<file path="src/rtl/vga_timing_if.sv">
// Pixel-side bundle between the scan timing generator and the pixel generators / DAC.
// The master modport is the timing generator; the slave modport is the pixel-generator side.
interface vga_timing_if;
   logic        CE;
   logic [10:0] COL;
   logic [9:0]  ROW;
   logic        FRAME_START;
   logic [7:0]  R_IN;
   logic [7:0]  G_IN;
   logic [7:0]  B_IN;
   logic [7:0]  VGA_R;
   logic [7:0]  VGA_G;
   logic [7:0]  VGA_B;
   logic        VGA_HS;
   logic        VGA_VS;
   logic        VGA_DE;

   modport master (
      input  CE, R_IN, G_IN, B_IN,
      output COL, ROW, FRAME_START, VGA_R, VGA_G, VGA_B, VGA_HS, VGA_VS, VGA_DE
   );

   modport slave (
      output CE, R_IN, G_IN, B_IN,
      input  COL, ROW, FRAME_START, VGA_R, VGA_G, VGA_B, VGA_HS, VGA_VS, VGA_DE
   );
endinterface

</file>
<file path="src/rtl/vga_timing.sv">
// VGA scan timing generator: drives COL/ROW to the pixel generators and emits sync, DE and
// blanked colour to the DAC, delay-matched to the generator latency LAT.
module vga_timing #(
   parameter int unsigned H_ACT  = 800,
   parameter int unsigned H_FP   = 56,
   parameter int unsigned H_SYNC = 120,
   parameter int unsigned H_BP   = 64,
   parameter int unsigned V_ACT  = 600,
   parameter int unsigned V_FP   = 37,
   parameter int unsigned V_SYNC = 6,
   parameter int unsigned V_BP   = 23,
   parameter bit          HS_POL = 1'b1,
   parameter bit          VS_POL = 1'b1,
   parameter int unsigned LAT    = 1
) (
   input  logic          CLK,
   input  logic          RST,
   vga_timing_if.master  bus
);

   localparam int unsigned H_TOT = H_ACT + H_FP + H_SYNC + H_BP;
   localparam int unsigned V_TOT = V_ACT + V_FP + V_SYNC + V_BP;

   // Last count of each phase; the FSM leaves a phase when the counter sits on its last value.
   localparam logic [10:0] H_ACT_END  = 11'(H_ACT - 1);
   localparam logic [10:0] H_FP_END   = 11'(H_ACT + H_FP - 1);
   localparam logic [10:0] H_SYNC_END = 11'(H_ACT + H_FP + H_SYNC - 1);
   localparam logic [10:0] H_TOT_END  = 11'(H_TOT - 1);
   localparam logic [9:0]  V_ACT_END  = 10'(V_ACT - 1);
   localparam logic [9:0]  V_FP_END   = 10'(V_ACT + V_FP - 1);
   localparam logic [9:0]  V_SYNC_END = 10'(V_ACT + V_FP + V_SYNC - 1);
   localparam logic [9:0]  V_TOT_END  = 10'(V_TOT - 1);

   localparam logic [1:0] StActive = 2'd0;
   localparam logic [1:0] StFp     = 2'd1;
   localparam logic [1:0] StSync   = 2'd2;
   localparam logic [1:0] StBp     = 2'd3;

   logic [10:0] hcnt_q, hcnt_d;
   logic [9:0]  vcnt_q, vcnt_d;
   logic [1:0]  hst_q, hst_d;
   logic [1:0]  vst_q, vst_d;
   logic        h_wrap, v_wrap;
   logic        de_raw, hs_raw, vs_raw;
   logic [2:0]  flag_sr_q [LAT];
   logic        de_d, hs_d, vs_d;
   logic [7:0]  vga_r_q, vga_g_q, vga_b_q;
   logic        vga_hs_q, vga_vs_q, vga_de_q;

   assign h_wrap = (hcnt_q == H_TOT_END);
   assign v_wrap = (vcnt_q == V_TOT_END);

   always_comb begin
      hcnt_d = hcnt_q;
      vcnt_d = vcnt_q;
      if (bus.CE) begin
         hcnt_d = h_wrap ? 11'd0 : hcnt_q + 11'd1;
         if (h_wrap) begin
            vcnt_d = v_wrap ? 10'd0 : vcnt_q + 10'd1;
         end
      end
   end

   always_comb begin
      hst_d = hst_q;
      if (bus.CE) begin
         unique case (hst_q)
            StActive: if (hcnt_q == H_ACT_END)  hst_d = StFp;
            StFp:     if (hcnt_q == H_FP_END)   hst_d = StSync;
            StSync:   if (hcnt_q == H_SYNC_END) hst_d = StBp;
            StBp:     if (h_wrap)               hst_d = StActive;
            default:                            hst_d = StActive;
         endcase
      end
   end

   // Vertical phase steps only on the line wrap, so VSYNC edges land on hcnt=0.
   always_comb begin
      vst_d = vst_q;
      if (bus.CE && h_wrap) begin
         unique case (vst_q)
            StActive: if (vcnt_q == V_ACT_END)  vst_d = StFp;
            StFp:     if (vcnt_q == V_FP_END)   vst_d = StSync;
            StSync:   if (vcnt_q == V_SYNC_END) vst_d = StBp;
            StBp:     if (v_wrap)               vst_d = StActive;
            default:                            vst_d = StActive;
         endcase
      end
   end

   always_ff @(posedge CLK or negedge RST) begin
      if (!RST) begin
         hcnt_q <= '0;
         vcnt_q <= '0;
         hst_q  <= StActive;
         vst_q  <= StActive;
      end else begin
         hcnt_q <= hcnt_d;
         vcnt_q <= vcnt_d;
         hst_q  <= hst_d;
         vst_q  <= vst_d;
      end
   end

   assign de_raw = (hst_q == StActive) && (vst_q == StActive);
   assign hs_raw = (hst_q == StSync);
   assign vs_raw = (vst_q == StSync);

   // Flags ride a LAT-deep pipe so they meet the generator's registered colour.
   always_ff @(posedge CLK or negedge RST) begin
      if (!RST) begin
         for (int i = 0; i < int'(LAT); i++) begin
            flag_sr_q[i] <= '0;
         end
      end else if (bus.CE) begin
         flag_sr_q[0] <= {de_raw, hs_raw, vs_raw};
         for (int i = 1; i < int'(LAT); i++) begin
            flag_sr_q[i] <= flag_sr_q[i-1];
         end
      end
   end

   assign {de_d, hs_d, vs_d} = flag_sr_q[LAT-1];

   always_ff @(posedge CLK or negedge RST) begin
      if (!RST) begin
         vga_r_q  <= '0;
         vga_g_q  <= '0;
         vga_b_q  <= '0;
         vga_de_q <= 1'b0;
         vga_hs_q <= ~HS_POL;
         vga_vs_q <= ~VS_POL;
      end else if (bus.CE) begin
         vga_r_q  <= de_d ? bus.R_IN : 8'd0;
         vga_g_q  <= de_d ? bus.G_IN : 8'd0;
         vga_b_q  <= de_d ? bus.B_IN : 8'd0;
         vga_de_q <= de_d;
         vga_hs_q <= hs_d ? HS_POL : ~HS_POL;
         vga_vs_q <= vs_d ? VS_POL : ~VS_POL;
      end
   end

   assign bus.COL         = hcnt_q;
   assign bus.ROW         = vcnt_q;
   // Gated by RST so the pulse is low while reset is held.
   assign bus.FRAME_START = RST && bus.CE && (hcnt_q == 11'd0) && (vcnt_q == 10'd0);
   assign bus.VGA_R       = vga_r_q;
   assign bus.VGA_G       = vga_g_q;
   assign bus.VGA_B       = vga_b_q;
   assign bus.VGA_DE      = vga_de_q;
   assign bus.VGA_HS      = vga_hs_q;
   assign bus.VGA_VS      = vga_vs_q;

endmodule

</file>
<file path="src/flat_wrapper.sv">
// flat-port wrapper written by rule: the top's interface ports become plain ports
module vga_timing_flat 
#(
   parameter int unsigned H_ACT  = 800,
   parameter int unsigned H_FP   = 56,
   parameter int unsigned H_SYNC = 120,
   parameter int unsigned H_BP   = 64,
   parameter int unsigned V_ACT  = 600,
   parameter int unsigned V_FP   = 37,
   parameter int unsigned V_SYNC = 6,
   parameter int unsigned V_BP   = 23,
   parameter bit          HS_POL = 1'b1,
   parameter bit          VS_POL = 1'b1,
   parameter int unsigned LAT    = 1
)
  (CLK, RST, bus_CE, bus_R_IN, bus_G_IN, bus_B_IN, bus_COL, bus_ROW, bus_FRAME_START, bus_VGA_R, bus_VGA_G, bus_VGA_B, bus_VGA_HS, bus_VGA_VS, bus_VGA_DE);
  vga_timing_if bus_i ();
  input  logic CLK;
  input  logic RST;
  input wire logic [$bits(bus_i.CE)-1:0] bus_CE;
  input wire logic [$bits(bus_i.R_IN)-1:0] bus_R_IN;
  input wire logic [$bits(bus_i.G_IN)-1:0] bus_G_IN;
  input wire logic [$bits(bus_i.B_IN)-1:0] bus_B_IN;
  output wire logic [$bits(bus_i.COL)-1:0] bus_COL;
  output wire logic [$bits(bus_i.ROW)-1:0] bus_ROW;
  output wire logic [$bits(bus_i.FRAME_START)-1:0] bus_FRAME_START;
  output wire logic [$bits(bus_i.VGA_R)-1:0] bus_VGA_R;
  output wire logic [$bits(bus_i.VGA_G)-1:0] bus_VGA_G;
  output wire logic [$bits(bus_i.VGA_B)-1:0] bus_VGA_B;
  output wire logic [$bits(bus_i.VGA_HS)-1:0] bus_VGA_HS;
  output wire logic [$bits(bus_i.VGA_VS)-1:0] bus_VGA_VS;
  output wire logic [$bits(bus_i.VGA_DE)-1:0] bus_VGA_DE;
  assign bus_i.CE = bus_CE;
  assign bus_i.R_IN = bus_R_IN;
  assign bus_i.G_IN = bus_G_IN;
  assign bus_i.B_IN = bus_B_IN;
  assign bus_COL = bus_i.COL;
  assign bus_ROW = bus_i.ROW;
  assign bus_FRAME_START = bus_i.FRAME_START;
  assign bus_VGA_R = bus_i.VGA_R;
  assign bus_VGA_G = bus_i.VGA_G;
  assign bus_VGA_B = bus_i.VGA_B;
  assign bus_VGA_HS = bus_i.VGA_HS;
  assign bus_VGA_VS = bus_i.VGA_VS;
  assign bus_VGA_DE = bus_i.VGA_DE;
  vga_timing #(.H_ACT(H_ACT), .H_FP(H_FP), .H_SYNC(H_SYNC), .H_BP(H_BP), .V_ACT(V_ACT), .V_FP(V_FP), .V_SYNC(V_SYNC), .V_BP(V_BP), .HS_POL(HS_POL), .VS_POL(VS_POL), .LAT(LAT)) u_core (.CLK(CLK), .RST(RST), .bus(bus_i));
endmodule
</file>
<file path="config.mk">
export PLATFORM = asap7
export DESIGN_NAME = vga_timing_flat
export DESIGN_NICKNAME = d
export VERILOG_FILES = /design/src/rtl/vga_timing_if.sv /design/src/rtl/vga_timing.sv /design/src/flat_wrapper.sv
export SDC_FILE = /design/constraint.sdc
export NUM_CORES = 1
export LEC_CHECK = 0
export BUFFER_PORTS_ARGS = -buffer_cell BUFx2_ASAP7_75t_R
export CAP_MARGIN = 20
export CORE_ASPECT_RATIO = 0.9
export CORE_UTILIZATION = 49
export CORNER = BC
export CTS_BUF_LIST = BUFx16f_ASAP7_75t_R
export CTS_CLUSTER_SIZE = 40
export DETAILED_ROUTE_END_ITERATION = 10
export PLACE_DENSITY_LB_ADDON = 0.05
export REMOVE_ABC_BUFFERS = 1
export SLEW_MARGIN = 20
export SYNTH_ARGS = -nofsm -noshare
export SYNTH_HDL_FRONTEND = slang
export SYNTH_SLANG_ARGS = --single-unit
</file>
<file path="constraint.sdc">
# times in ps, capacitances in fF
create_clock -name CLK -period 190 [get_ports CLK]
set_input_delay 0 -clock CLK [delete_from_list [all_inputs] [get_ports CLK]]
set_output_delay 0 -clock CLK [all_outputs]
set_load 2 [all_outputs]
</file>
-- Word level (Yosys, flattened, before mapping)
Index checks and enable logic that the tools add are counted.
Widths: inputs -> output; s select.
- input port bits: 27
- register bits: 55
- word-level logic and storage cells: 64
- output and inout port bits: 49
- equal/unequal tests: 22
- mux-type cells: 17
- add/sub/neg operators: 2
- reduce and logical (&&, ||, !) cells: 12
- operators by type and width (cell ; number):
    $eq 10x10->1 const B ; 4
    $eq 11x10->1 const B ; 3
    $mux 8 ; 3
    $mux 2 ; 8
    $pmux 2 s4 ; 2
    $ne 2x1->1 const B ; 6
    $add 11x1->11 const B ; 1
    $eq 11x11->1 const B ; 1
    $logic_not 11->1 ; 1
    $mux 11 ; 1
    $add 10x1->10 const B ; 1
    $logic_not 10->1 ; 1
    $mux 10 ; 1
    $reduce_and 5->1 ; 2
    $eq 2x2->1 const B ; 4
    $logic_and 1x1->1 ; 5
    $eq 2x1->1 const B ; 2
    $logic_not 2->1 ; 2
    $ne 2x2->1 const B ; 2
    $mux 1 ; 2
    $reduce_and 2->1 ; 1

-- Depth between registers and ports, before layout
- depth after elaboration: 3
- mapped depth: 6
- gate-level depth less buffers: 5

-- Least setup slack after synthesis
Ideal clock, no wire load.
- path type: register -> register
- start point: register u_core.hcnt_q[6], in the netlist u_core.bus.COL[6]
- end point: register u_core.vcnt_q[9], in the netlist u_core.bus.ROW[9]
- arrival time: 189.7 ps
- clock period less this slack: 204.3 ps
- setup time: 14.6 ps
- data required time: 175.4 ps
- buffers on the path: 0
- stages on the path, launching flop included: 6
- slack: -14.3 ps
- cell sequence: DFFASRHQNx1 > AND4x2 > AND5x2 > AND3x4 > AND5x1 > AO21x2
- word-level cells in the longest chain between the ends: 2
- ends and longest elaborated chain (item ; line ; RTL):
    from (decl) ; vga_timing.sv:39 ; logic [10:0] hcnt_q, hcnt_d;
    from (signal assigned) ; vga_timing.sv:98 ; hcnt_q <= hcnt_d;
    $eq 11x11->1 ; vga_timing.sv:50 ; assign h_wrap = (hcnt_q == H_TOT_END);
    $reduce_and 2->1 (no line) ; n/a ;
    to (signal assigned) ; vga_timing.sv:99 ; vcnt_q <= vcnt_d;
    to (decl) ; vga_timing.sv:40 ; logic [9:0] vcnt_q, vcnt_d;
No other way between the ends.
A chain may end at the register's enable or synchronous reset.

-- Worst setup path in the final report
- start point: register u_core.hcnt_q[3], in the netlist u_core.bus.COL[3]
- end point: register u_core.hst_q[0]
- word-level cells in the longest chain between the ends: 3
- elaborated cells between the ends (all ways): 9
- classes of those cells: eq/ne (8); reduce/logical (1)
- ends and longest elaborated chain (item ; line ; RTL):
    $eq 11x10->1 (tied with other cells) ; vga_timing.sv:70 ; StSync: if (hcnt_q == H_SYNC_END) hst_d = StBp;
    $ne 2x2->1 (no line) / $ne 2x1->1 (equally long branches) ; n/a ;
    $reduce_and 5->1 (no line) (*) ; n/a ;
    to (signal assigned) ; vga_timing.sv:95 ; hst_q <= StActive;
    to (signal assigned) ; vga_timing.sv:100 ; hst_q <= hst_d;
    to (decl) ; vga_timing.sv:41 ; logic [1:0] hst_q, hst_d;
Mark *: on every way between the ends. The rest lies on a longest branch, timed or not.

==> results by group <==
Status
  – Status: complete, no violations

Clock network
  – Clk sink count: 55
  – H-tree depth: 2
  – Worst-path clk slew: 11 ps
  – Num CTS Buffers: 5
  – Clock root cell: BUFx16f
  – Max Root-Sink Buffers: 2
  – CTS tree: done
  – Worst skew pair latency: 33 ps

Routing
  – Routed wire per std cell: 1.62 um
  – Routed Antenna Nets: 0
  – DRC errors left: 0
  – Post-Route WL: 861 um
  – Via count normalized by instance count: 6.12
  – Detailed Routing Iterations Pass 1: 3
  – Detail Route M3 WL: 399 um
  – DRT iter0 DRCs: 62
  – Routed wire length on M4: 95 um
  – WL M2: 316 um
  – DR vias: 3,263

Floorplan
  – Initial Utilization: 51.2%
  – I/O pin cnt: 76
  – Die width: 11.7 um
  – Die area: 125 um2
  – Row count: 31
  – Die height: 10.7 um
  – Core region area: 80.5 um2

Yosys
  – Area leader, netlist: DFFASRHQNx1
  – Syn_area_per_cell: 0.145 um2
  – Synth Instances: 284
  – Yosys reg bits: 55
  – Post-synth top flop: DFFASRHQNx1
  – Top post-synthesis cells by count: INVx1, DFFASRHQNx1, AO21x1
  – Synthesized area: 41.2 um2
  – Ys async rst share: 100%
  – Synthesis Warnings: 1
  – Netlist cell types: 31
  – Yosys top cell area share: 50.7%
  – Register area share after synthesis: 50.7%
  – Synth top area cells: DFFASRHQNx1, INVx1, AO21x1
  – Most numerous cell in the Yosys netlist: INVx1

STA
  – Worst Tran Pin Value: 130 ps
  – Max-slew violations: 0
  – FMAX: 5300 MHz
  – Unrepaired setup endpoints after global routing: yes
  – Final hold violations: 0
  – Final period util: 99.4%
  – Worst relative slew slack: 59.5%
  – Clock Skew: 2.72 ps
  – Final setup fails: 0
  – Min Tclk post-route: 189 ps

Worst setup path
  – Worst Setup SP: u_core.bus.COL[3]
  – R2r endpoint: u_core.hst_q[0]
  – Required time at the worst-slack endpoint: 209 ps
  – Worst setup EP type: register
  – CP max stage delay: 48 ps
  – Startpoint Class: register
  – Worst setup path end: u_core.hst_q[0]
  – Critical path peak fanout: 4
  – CP max-delay cell: DFFASRHQNx1
  – RR Startpoint: u_core.bus.COL[3]
  – CP Cell Sequence: OR2x2 > OR5x1 > OR4x1 > NAND3x1 > AND4x1
  – R2r worst-path depth: 5
  – Setup slack, reg-to-reg: 1 ps
  – CP Data Arrival Time: 208 ps
  – Crit Path Class: register to register

Job
  – Max-cap viol count: 0

Finish
  – Fraction of layout cells with a size suffix above 1: 39.7%
  – Diode count: 0
  – Post-layout util: 70.9%
  – Final net count: 497
  – Synth-to-layout area growth: 38.6%

GRT
  – Total GRT Usage: 8.60%
  – Congestion Overflow GR: 0
  – Vias in the first global route: 3,064
  – Largest net degree at the start of global routing: 56
  – First-pass GRT wire length: 1390 um

Power
  – P per Cell Area: 22,800 nW/um2
  – Max IR drop VDD: 7.62 mV
  – Leak pwr: 0.0308 uW
  – Total power: 1300 uW

Placement
  – Number of I/O port buffers: 75
  – HPWL Detailed: 625 um
  – Gp weighted congestion: 0.541

Worst hold path
  – Worst min-delay path class: input pin to register
  – Hold_sp: bus_G_IN[5]
[per-stage QoR]
stage	instances	TNS (ps)	area (um2)	hold WS, ps	setup slack [ps]
2_1_floorplan	327	-45.3	42.7	-16.9	-14.3
3_3_place_gp	490	0	52.4	14.9	2.53
3_5_place_dp	490	-0.361	52.4	15.1	-0.361
4_1_cts	527	0	56.3	0.286	0.478
5_1_grt	533	-0.974	57.0	0.386	-0.553
6_report	533	0	57.0	0.224	1.17
[placed cells by master, fill, tap and decap left out, types with 2 or more instances in the layout]
cell type / count
BUFx3: 32
XNOR2x1: 3
OR4x2: 2
XNOR2x2: 11
BUFx2: 102
INVx1: 58
AND3x1: 25
NOR2x1: 8
OAI21x1: 2
OR4x1: 8
AND5x1: 4
AND4x2: 2
NAND2x1: 10
BUFx6f: 2
NAND3x1: 2
OR2x2: 4
BUFx16f: 5
NOR3x1: 2
AND5x2: 2
AO21x1: 26
AND4x1: 8
OR3x1: 5
DFFASRHQNx1: 55
OR5x1: 7
TIEHIx1: 55
AO22x1: 3
AND2x2: 10
OA21x2: 9
OA211x2: 2
[layer usage]
| layer | global-route usage [%] | vias up | share of wire (%) |
|---|---|---|---|
| M2 | 19.3 | 1733 | 37 |
| M3 | 16.5 | 217 | 46 |
| M7 | 0 | - | 0 |
| M6 | 0 | 0 | 0 |
| M4 | 3.29 | 50 | 11 |
| M1 | - | 1263 | - |
| M5 | 3.15 | 0 | 5.7 |
[timing repair]
action	CTS	global route
gates resized for setup	0	2
endpoints found under the hold margin	24	4
setup buffers	2	5
hold buffers	27	1
pin swaps	6	9
endpoints found under the setup margin	3	3
[critical path, delay by kind of cell (launching register included)]
kind             cells  cell delay (ps)
and+or+nand+nor      5              126
DFF                  1               48
[power breakdown]
| part | switching, uW | internal, uW | total [uW] |
|---|---|---|---|
| registers | 51.8 | 379 | 431 |
| clock network | 165 | 247 | 412 |
| logic | 223 | 237 | 459 |
[state kept, by name (all words and copies together), names as in the netlist, 2 cells and up]
| register | flops |
|---|---|
| u_core.flag_sr_q | 3 |
| u_core.bus.VGA_R | 8 |
| u_core.bus.VGA_G | 8 |
| u_core.vst_q | 2 |
| u_core.hst_q | 2 |
| u_core.bus.COL | 11 |
| u_core.bus.VGA_B | 8 |
| u_core.bus.ROW | 10 |
[cells by family (layout without fill, tap and decap cells)]
family | count (synthesis) | in the layout | share of synthesized area (%)
DFF | 55 | 55 | 50.7
and+or+nand+nor | 100 | 100 | 24.4
AOI/OAI and AO/OA | 46 | 46 | 11.2
xor gates and xnor gates | 14 | 14 | 5.56
other | 1 | 55 | 0.106
buffers and inverters | 68 | 201 | 8.01
[layout make-up]
type	count	area (um2)
multi-input combinational	160	17.1
inverter	57	2.49
sequential	55	20.8
timing repair buffer	136	10.5
tie	55	2.41
clock buffer	5	1.60
tap	62	1.81
fill	459	23.4
clock inverter	3	0.204
[worst min path at each step]
| stage | to | slack (ps) | cells after the start |
|---|---|---|---|
| after floorplan | u_core.bus.COL[0] | -17 | 0 |
| after global placement | u_core.bus.VGA_R[7] | 15 | 2 |
| after detailed placement | u_core.bus.VGA_B[7] | 15 | 2 |
| after CTS | u_core.bus.VGA_G[5] | 0.3 | 4 |
| after global routing | u_core.bus.VGA_B[3] | 0.4 | 4 |
| final | u_core.bus.VGA_G[5] | 0.2 | 4 |
(Power assumes the default switching activity.)
